==> src/rtl/standard_7448.sv <==
// rtl/standard_7448.sv - registered BCD-to-seven-segment decoder with LT/RBI/BI controls
// Define STANDARD_7448_HEX_EN to replace the 7448 glyphs for codes 10-15 (and 6/9) with hex glyphs.
module standard_7448 (
  input  logic       clk,
  input  logic       rst_n,
  input  logic [3:0] data,
  input  logic       LT,
  input  logic       RBI,
  input  logic       BI,
  output logic [6:0] display,
  output logic       RBO
);

  logic [6:0] glyph;
  logic [6:0] display_d, display_q;
  logic       rbo_d, rbo_q;

  // Segment order is abcdefg, a in bit 6.
  always_comb begin
    glyph = 7'b0000000;
    case (data)
      4'd0:  glyph = 7'b1111110;
      4'd1:  glyph = 7'b0110000;
      4'd2:  glyph = 7'b1101101;
      4'd3:  glyph = 7'b1111001;
      4'd4:  glyph = 7'b0110011;
      4'd5:  glyph = 7'b1011011;
      4'd7:  glyph = 7'b1110000;
      4'd8:  glyph = 7'b1111111;
`ifdef STANDARD_7448_HEX_EN
      4'd6:  glyph = 7'b1011111;
      4'd9:  glyph = 7'b1111011;
      4'd10: glyph = 7'b1110111;
      4'd11: glyph = 7'b0011111;
      4'd12: glyph = 7'b1001110;
      4'd13: glyph = 7'b0111101;
      4'd14: glyph = 7'b1001111;
      4'd15: glyph = 7'b1000111;
`else
      4'd6:  glyph = 7'b0011111;
      4'd9:  glyph = 7'b1110011;
      4'd10: glyph = 7'b0001101;
      4'd11: glyph = 7'b0011001;
      4'd12: glyph = 7'b0100011;
      4'd13: glyph = 7'b1001011;
      4'd14: glyph = 7'b0001111;
      4'd15: glyph = 7'b0000000;
`endif
      default: glyph = 7'b0000000;
    endcase
  end

  // BI beats LT beats ripple blanking beats the decoded digit.
  always_comb begin
    display_d = glyph;
    rbo_d     = 1'b0;
    if (BI) begin
      display_d = 7'b0000000;
    end else if (LT) begin
      display_d = 7'b1111111;
    end else if (RBI && (data == 4'd0)) begin
      display_d = 7'b0000000;
      rbo_d     = 1'b1;
    end
  end

  always_ff @(posedge clk or negedge rst_n) begin
    if (!rst_n) begin
      display_q <= 7'b0000000;
      rbo_q     <= 1'b0;
    end else begin
      display_q <= display_d;
      rbo_q     <= rbo_d;
    end
  end

  assign display = display_q;
  assign RBO     = rbo_q;

endmodule

==> config.mk <==
export PLATFORM = asap7
export DESIGN_NAME = standard_7448
export DESIGN_NICKNAME = d
export VERILOG_FILES = /design/src/rtl/standard_7448.sv
export SDC_FILE = /design/constraint.sdc
export NUM_CORES = 1
export LEC_CHECK = 0
export BUFFER_PORTS_ARGS = -buffer_cell BUFx2_ASAP7_75t_R
export CAP_MARGIN = 20
export CORE_MARGIN = 2
export CORE_UTILIZATION = 35
export CORNER = BC
export DETAILED_ROUTE_END_ITERATION = 8
export SLEW_MARGIN = 25
export SYNTH_ARGS = -nofsm -noshare
export SYNTH_HDL_FRONTEND = slang
export SYNTH_SLANG_ARGS = --single-unit
==> constraint.sdc <==
# times in ps, capacitances in fF
create_clock -name clk -period 180 [get_ports clk]
set_input_delay 36 -clock clk [delete_from_list [all_inputs] [get_ports clk]]
set_output_delay 36 -clock clk [all_outputs]
set_load 0.5 [all_outputs]
==> Yosys cells after proc, flatten, opt, wreduce, memory -nomap -nowiden <==
Memories as Yosys holds them, arrays and structs flattened.
Index checks and enable logic that the tools add are counted.
{ "totals": {"wordCells": 11, "memories": 1, "output_inout_bits": 8, "romBits": 112, "ff_bits": 8} }
{ "mem_list": {"columns": ["memory", "words", "width", "rd", "rd_clocked_by_memory_dff", "wr", "line", "text"], "rows": [
  ["(name not given)", 16, 7, 1, 0, 0, "21", "case (data)"]
]} }
{ "classes": {"n_reduce_logical": 2, "muxes": 6} }
{ "ops": {"columns": ["operator", "count"], "rows": [
  ["$mux 7", 3],
  ["$logic_not 4->1", 1],
  ["$mux 1", 3],
  ["$logic_and 1x1->1", 1]
]} }

==> Longest topological paths before layout <==
Gate-level depths: netlist of the first run.
{ "depth": {"depth_word": 5, "depth_mapped": 5, "ltp_nobuf": 4} }

==> Worst setup path after synthesis of the first run <==
Ideal clock, no wire load.
{ "synth_timing": {"path_type": "input to register", "from": "input data[1]", "to": "register display_q[1], in the netlist display[1]", "setup_ps": 5.0, "n_path_buf": 1, "slack_ps": 36.8, "path_stages": 5, "arrival_time_ps": 138.2, "required_time_ps": 175.0, "cell_sequence": "BUFx6f > OR2x2 > OR5x1 > AND2x4 > AND2x2"} }
{ "synth_between": {"elab_chain_cells": 5, "elab_cells_between_ends": 6, "classes_between": "3 x mux; 2 x reduce/logical; 1 x memory"} }
{ "synth_rtl": {"columns": ["item", "line", "text"], "rows": [
  ["from (decl)", "6", "input logic [3:0] data,"],
  ["branches (longest 2 deep; another with $mem_v2 16x7)", null, null],
  ["$mux 7 (*)", "61", "end else if (RBI && (data == 4'd0)) begin"],
  ["$mux 7 (*)", "59", "end else if (LT) begin"],
  ["$mux 7 (*)", "57", "if (BI) begin"],
  ["net display_d[1]", "15", "logic [6:0] display_d, display_q;"],
  ["to (signal assigned)", "72", "display_q <= display_d;"],
  ["to (decl)", "15", null]
]} }
Mark *: on every way through the listed nets, which the timed path passes.

==> Final worst setup path of the first run <==
{ "layout_timing": {"from": "input data[3]", "to": "register display_q[1], in the netlist display[1]"} }
The elaborated chain is that of the path after synthesis.

==> out/results.tsv, run 1 <==
stage	metric	value	unit
die	die extent in x	8.35	um
logic_synthesis	post-synthesis cell type count	21	
critical_path	critical-path cell list	BUFx2, OR2x2, OR5x1, AND2x4, AND2x2	
final_layout	post-layout net count	86	
logic_synthesis	synthesized cell area	6.63	um^2
timing	hold violation total from the final report	0	
place	DPL Wire Length	99.3	um
critical_path	Critical Path RT	203	ps
critical_path	delay contributed by the slowest stage of the critical path	39	ps
timing	fmax	8010	MHz
final_layout	Sequential Area	3.03	um^2
pwr	static leakage power	3.99	nW
drt	vias after detailed routing	449	
pwr	internal power of the cells	0.0000960	W
pwr	power share of the clock group	31.5	%
grt	vias in the first global route	473	
critical_path	Critical Setup Path Class	input port to flop	
critical_path	Worst Path Arrival	148	ps
drt	number of design-rule violations left by the first detailed-router iteration	2	
final_layout	combined area of the multi-input logic cells	2.70	um^2
logic_synthesis	number of warnings printed during yosys synthesis	1	
final_layout	share of post-route cells with drive strength above 1	42.7	%
place	count of input and output buffers	16	
drt	total wire length	109	um
clock_tree	root buf cell	BUFx2_ASAP7_75t_R	
hold_path	HP Class	input port to async pin	
logic_synthesis	biggest area contributors in the synthesized netlist	DFFASRHQNx1_ASAP7_75t_R, OA21x2_ASAP7_75t_R, INVx1_ASAP7_75t_R	
logic_synthesis	largest area contributor in the netlist	DFFASRHQNx1_ASAP7_75t_R	
grt	first-pass GRT wire length	194	um
grt	global-route total usage across every layer	2.24	%
clock_tree	number of levels the H-tree was split into	1	
final_layout	fill cell total of the finished layout	113	
final_layout	Finished Cell Area	9.00	um^2
logic_synthesis	area fraction of the dominant cell type after synthesis	45.7	%
die	floorplan die area	69.8	um^2
die	number of rows created at floorplan	15	
die	die height	8.35	um
drt	number of vias per cell	4.28	
timing	Max Slew Vio Count	0	
final_layout	signed area change from the synthesized netlist to the final layout	35.6	%
logic_synthesis	Gate Count Post-Synth	51	
final_layout	most frequent cells in the layout	BUFx2_ASAP7_75t_R, INVx1_ASAP7_75t_R, DFFASRHQNx1_ASAP7_75t_R, TIEHIx1_ASAP7_75t_R, OA21x2_ASAP7_75t_R	
drt	first-pass iteration count of the detailed router	2	
pwr	net switching share of the total power	28.9	%
critical_path	Worst Setup End Kind	flop	
grt	maximum number of pins on one net before global-route repair	10	
grt	total gr overflow	0	
critical_path	slowest cell on the critical path	OR5x1_ASAP7_75t_R	
clock_tree	clock buffer count from CTS	3	
final_layout	Diodes inserted	0	
final_layout	leading cell type in the layout, fill and taps excluded	BUFx2_ASAP7_75t_R	
clock_tree	clock tree from TritonCTS	done	
timing	post-route fraction of the period consumed by the critical path	69.4	%
logic_synthesis	register area share after synthesis	45.7	%
timing	Tightest Pin Transition	29.8	ps
critical_path	CP bufs+invs	1	
pwr	Flop pwr share	41.4	%
logic_synthesis	flop and latch count out of synthesis	8	
clock_tree	setup fix buffers added after clock tree synthesis	0	
outcome	status	complete, no violations	
critical_path	cell class contributing the biggest share of worst-path delay	simple AND/OR/NAND/NOR gates	
timing	Max-Slew Margin vs Limit	90.7	%
drt	DRC	0	
clock_tree	buffer depth of the longest clock path	2	
timing	final critical delay including setup and external delays	125	ps
logic_synthesis	Synth Area per Inst	0.130	um^2
timing	unrepaired setup endpoints after global routing	no	
critical_path	CP Launch Type	input port	
drt	Detail Route Antenna Nets	0	
clock_tree	hold buffer count at CTS	0	
die	Floorplan Core Area	17.3	um^2
critical_path	Critical Path Fanout Max	6	
clock_tree	post-cts gate resize count	0	
critical_path	startpoint of the worst setup timing path	data[3]	
drt	wire length per cell after detailed routing	1.04	um
pwr	power density over cell area	15000	nW/um^2
pwr	Worst VDD drop	0.00293	V
pwr	Switching Power	0.0000390	W
job	number of maximum-capacitance constraint violations	0	
place	global placer's final weighted congestion	0.491	
timing	final number of setup-violating endpoints	0	
die	initial core utilization	38.4	%
die	IO Count	17	
timing	setup TNS	0	ps
pwr	combinational fraction of design power	27.2	%
place	placed instance area	8.78	um^2
clock_tree	clock sinks	8	
clock_tree	clock transition at the registers of the reported paths	10	ps
## path summary, 6_finish.rpt
path | endpoint | depth (start not counted) | slack (ps)
worst max-delay path | display[1]$_DFF_PN0_ | 5 | 55
worst min-delay path | display[6]$_DFF_PN0_ | 1 | 5
max in group asynchronous | display[3]$_DFF_PN0_ | 1 | 164
min in group clk | RBO$_DFF_PN0_ | 2 | 16
## layer usage
metal | GRT usage (%) | up-vias | wire (um)
M1 | - | 201 | -
M2 | 3.85 | 219 | 39
M3 | 3.47 | 24 | 41
M4 | 1.90 | 5 | 21
M5 | 2.11 | 0 | 7
M6 | 0 | 0 | 0
M7 | 0 | - | 0
## stage by stage
stage / hold slack, ps / cells / total power, W / util, % / worst slack (ps)
6_report: 5.09 / 105 / 0.000135 / 52.1 / 55.2
5_1_grt: 3.82 / 105 / 0.000142 / 52.1 / 54.4
4_1_cts: 4.85 / 105 / 0.000136 / 52.1 / 55.8
3_5_place_dp: 41.3 / 102 / 0.0000940 / 50.8 / 27.6
3_3_place_gp: 41.3 / 102 / 0.0000939 / 50.8 / 28.7
2_1_floorplan: 19.1 / 58 / 0.0000821 / - / 36.8
## power by group through the flow
stage	Clock, W	Combinational (W)	Sequential (W)
finish	0.0000425	0.0000367	0.0000558
CTS	0.0000433	0.0000372	0.0000558
detailed placement	0	0.0000372	0.0000568
floorplan	0	0.0000254	0.0000567
global placement	0	0.0000372	0.0000567
global route	0.0000467	0.0000391	0.0000559
## cell usage after synthesis
| cell type | instances |
|---|---|
| OR2x2_ASAP7_75t_R | 1 |
| DFFASRHQNx1_ASAP7_75t_R | 8 |
| NOR2x1_ASAP7_75t_R | 1 |
| TIEHIx1_ASAP7_75t_R | 1 |
| AND2x2_ASAP7_75t_R | 1 |
| OA211x2_ASAP7_75t_R | 1 |
| AOI22x1_ASAP7_75t_R | 1 |
| BUFx2_ASAP7_75t_R | 2 |
| AND2x4_ASAP7_75t_R | 1 |
| OA21x2_ASAP7_75t_R | 7 |
| NAND2x1_ASAP7_75t_R | 1 |
| OR4x1_ASAP7_75t_R | 1 |
| AND3x1_ASAP7_75t_R | 3 |
| OR3x1_ASAP7_75t_R | 3 |
| OR5x1_ASAP7_75t_R | 1 |
| BUFx6f_ASAP7_75t_R | 1 |
| AOI21x1_ASAP7_75t_R | 1 |
| XOR2x2_ASAP7_75t_R | 1 |
| OAI21x1_ASAP7_75t_R | 1 |
| AO21x1_ASAP7_75t_R | 1 |
| INVx1_ASAP7_75t_R | 13 |
## final cells by class
cell class | instances | area share (%)
repair buffers | 17 | 13.9
multi-input cells | 26 | 30.0
clock buffers | 3 | 2.43
inverters | 13 | 6.32
tie cells | 8 | 3.89
flip-flops and latches | 8 | 33.7
well taps | 30 | 9.72
## flip-flops by register name, summed over array words and instances, names as in the netlist
signal   cells
RBO          1
display      7
## cell families after synthesis
logic type,Yosys count,share of synthesized area [%]
buf+inv,16,13.0
simple gates,13,18.7
compound gates,12,19.6
flops,8,45.7
xor+xnor,1,2.42
other cells,1,0.659
(Power assumes the default switching activity.)
==> inputs of run 2 (changes only) <==
Clock period 180 ps to 120 ps, I/O delays scaled along.
==> run 2 against run 1 <==
Core utilization grew 4.1 points. Non-clock buffer count grew 7. Via count grew 10%.
==> out/results.tsv, run 2 (synthesis results as in run 1) <==
stage	metric	value	unit	change
drt	number of vias per cell	4.41		was 4.28
drt	first-pass iteration count of the detailed router	1		was 2
drt	Detail Route Antenna Nets	0		unchanged
timing	unrepaired setup endpoints after global routing	no		unchanged
die	die height	8.35	um	unchanged
grt	first-pass GRT wire length	198	um	was 194 um
final_layout	filler-free cell count of the finished design	112		was 105
drt	total wire length	112	um	was 109 um
final_layout	signed area change from the synthesized netlist to the final layout	46.4	%	was 35.6%
timing	fmax	9200	MHz	
die	initial core utilization	38.4	%	unchanged
clock_tree	clock tree from TritonCTS	done		unchanged
final_layout	leading cell type in the layout, fill and taps excluded	BUFx2_ASAP7_75t_R		unchanged
drt	M4 Wirelength	14	um	was 21 um
clock_tree	number of levels the H-tree was split into	1		unchanged
place	count of input and output buffers	16		unchanged
hold_path	Worst Hold Endpoint	RBO$_DFF_PN0_		
timing	Tightest Pin Transition	27.4	ps	was 29.8 ps
pwr	static leakage power	4.68	nW	was 3.99 nW
hold_path	Worst Min Path Start	BI		
die	floorplan die area	69.8	um^2	unchanged
grt	global-route total usage across every layer	2.27	%	was 2.24%
timing	post-route fraction of the period consumed by the critical path	90.6	%	
drt	routed length on M3	45	um	was 41 um
job	number of maximum-capacitance constraint violations	0		unchanged
die	IO Count	17		unchanged
die	number of rows created at floorplan	15		unchanged
hold_path	hold depth	2		
clock_tree	clock transition at the registers of the reported paths	10	ps	about the same
final_layout	most frequent cells in the layout	BUFx2_ASAP7_75t_R, INVx1_ASAP7_75t_R, DFFASRHQNx1_ASAP7_75t_R, TIEHIx1_ASAP7_75t_R, OA21x2_ASAP7_75t_R		unchanged
final_layout	combined area of the multi-input logic cells	2.76	um^2	was 2.70 um^2
timing	hold violation total from the final report	0		unchanged
clock_tree	clock buffer count from CTS	3		unchanged
final_layout	post-layout net count	93		was 86
critical_path	Worst Path Arrival	85	ps	was 148 ps
clock_tree	root buf cell	BUFx2_ASAP7_75t_R		unchanged
grt	maximum number of pins on one net before global-route repair	9		was 10
place	global placer's final weighted congestion	0.483		was 0.491
place	placed cell count	108		was 102
critical_path	Worst Setup End Kind	output pin		was flop
die	die extent in x	8.35	um	unchanged
timing	Max-Slew Margin vs Limit	91.4	%	was 90.7%
pwr	Worst VDD drop	0.00465	V	was 0.00293 V
clock_tree	clock sinks	8		unchanged
outcome	status	complete, no violations		unchanged
drt	DRC	0		unchanged
hold_path	HP Class	input port to flop		was input port to async pin
drt	vias after detailed routing	494		was 449
critical_path	Critical Path RT	96	ps	was 203 ps
critical_path	CP Launch Type	flop		was input port
place	DPL Wire Length	104	um	was 99.3 um
drt	top routing layer in use	M5		unchanged
timing	Max Slew Vio Count	0		unchanged
clock_tree	setup fix buffers added after clock tree synthesis	0		unchanged
drt	wire length per cell after detailed routing	1.00	um	was 1.04 um
final_layout	share of post-route cells with drive strength above 1	47.6	%	was 42.7%
die	Floorplan Core Area	17.3	um^2	unchanged
final_layout	fill cell total of the finished layout	118		was 113
critical_path	Critical Path Fanout Max	1		was 6
pwr	Design Power	0.000210	W	was 0.000135 W
grt	total gr overflow	0		unchanged
final_layout	max FFs per register	7		unchanged
drt	number of design-rule violations left by the first detailed-router iteration	0		was 2
final_layout	Sequential Area	3.03	um^2	unchanged
grt	vias in the first global route	463		was 473
timing	final number of setup-violating endpoints	0		unchanged
critical_path	Critical Setup Path Class	flop to output pin		was input port to flop
final_layout	Diodes inserted	0		unchanged
clock_tree	buffer depth of the longest clock path	2		unchanged
timing	final critical delay including setup and external delays	109	ps	
drt	total routed wire length on the M2 layer	42	um	was 39 um
pwr	power density over cell area	21600	nW/um^2	was 15000 nW/um^2
-- run 2: where the power goes --
group | switching, W | internal, W | leakage, nW | total (W)
clock network | 0.0000304 | 0.0000333 | 0.130 | 0.0000638
logic | 0.0000279 | 0.0000348 | 3.64 | 0.0000627
registers | 0.00000182 | 0.0000819 | 0.908 | 0.0000837
total | 0.0000601 | 0.000150 | 4.68 | 0.000210
-- run 2: worst max-delay path by stage --
stage	startpoint	to	slack, ps	cells past startpoint
6_report	display[2]$_DFF_PN0_	display[2]	11	2
3_3_place_gp	data[3]	display[4]$_DFF_PN0_	-5	5
5_1_grt	display[0]$_DFF_PN0_	display[0]	7	2
3_5_place_dp	data[3]	display[5]$_DFF_PN0_	-6	5
2_1_floorplan	data[1]	display[2]$_DFF_PN0_	-5	5
4_1_cts	display[5]$_DFF_PN0_	display[5]	10	2
-- run 2: layout make-up --
type	instances	share of cell area (%)
Timing Repair Buffer	24	19.7
Tie cell	8	3.60
Sequential cell	8	31.2
Clock buffer	3	2.25
Multi-Input combinational cell	26	28.4
Tap cell	30	9.01
Inverter	13	5.86
-- run 2: through the flow --
stage / TNS, ps / cell area [um^2] / utilization [%] / hold WS, ps / setup slack (ps)
floorplan: -28.6 / 7.12 / - / 7.10 / -4.92
global placement: -36.6 / 9.42 / 54.5 / 29.3 / -5.48
detailed placement: -38.4 / 9.42 / 54.5 / 29.3 / -5.80
CTS: 0 / 9.71 / 56.2 / 4.18 / 10.3
global route: 0 / 9.71 / 56.2 / 3.44 / 6.78
finish: 0 / 9.71 / 56.2 / 4.36 / 11.3
-- run 2: repair_timing --
action,in CTS,in global routing
gates resized for setup,0,0
setup endpoints to repair,0,0
hold buffers,1,0
hold endpoints to repair,8,0
-- run 2: metal layers --
metal | vias up | global-route usage, %
M7 | - | 0
M4 | 7 | 1.37
M6 | 0 | 0
M2 | 247 | 4.01
M5 | 0 | 2.35
M3 | 24 | 3.70
M1 | 216 | -
-- run 2: worst max-delay path: stages, from the launching register on --
cell                     delay (ps)
DFFASRHQNx1_ASAP7_75t_R          38
INVx1_ASAP7_75t_R                 7
BUFx2_ASAP7_75t_R                12
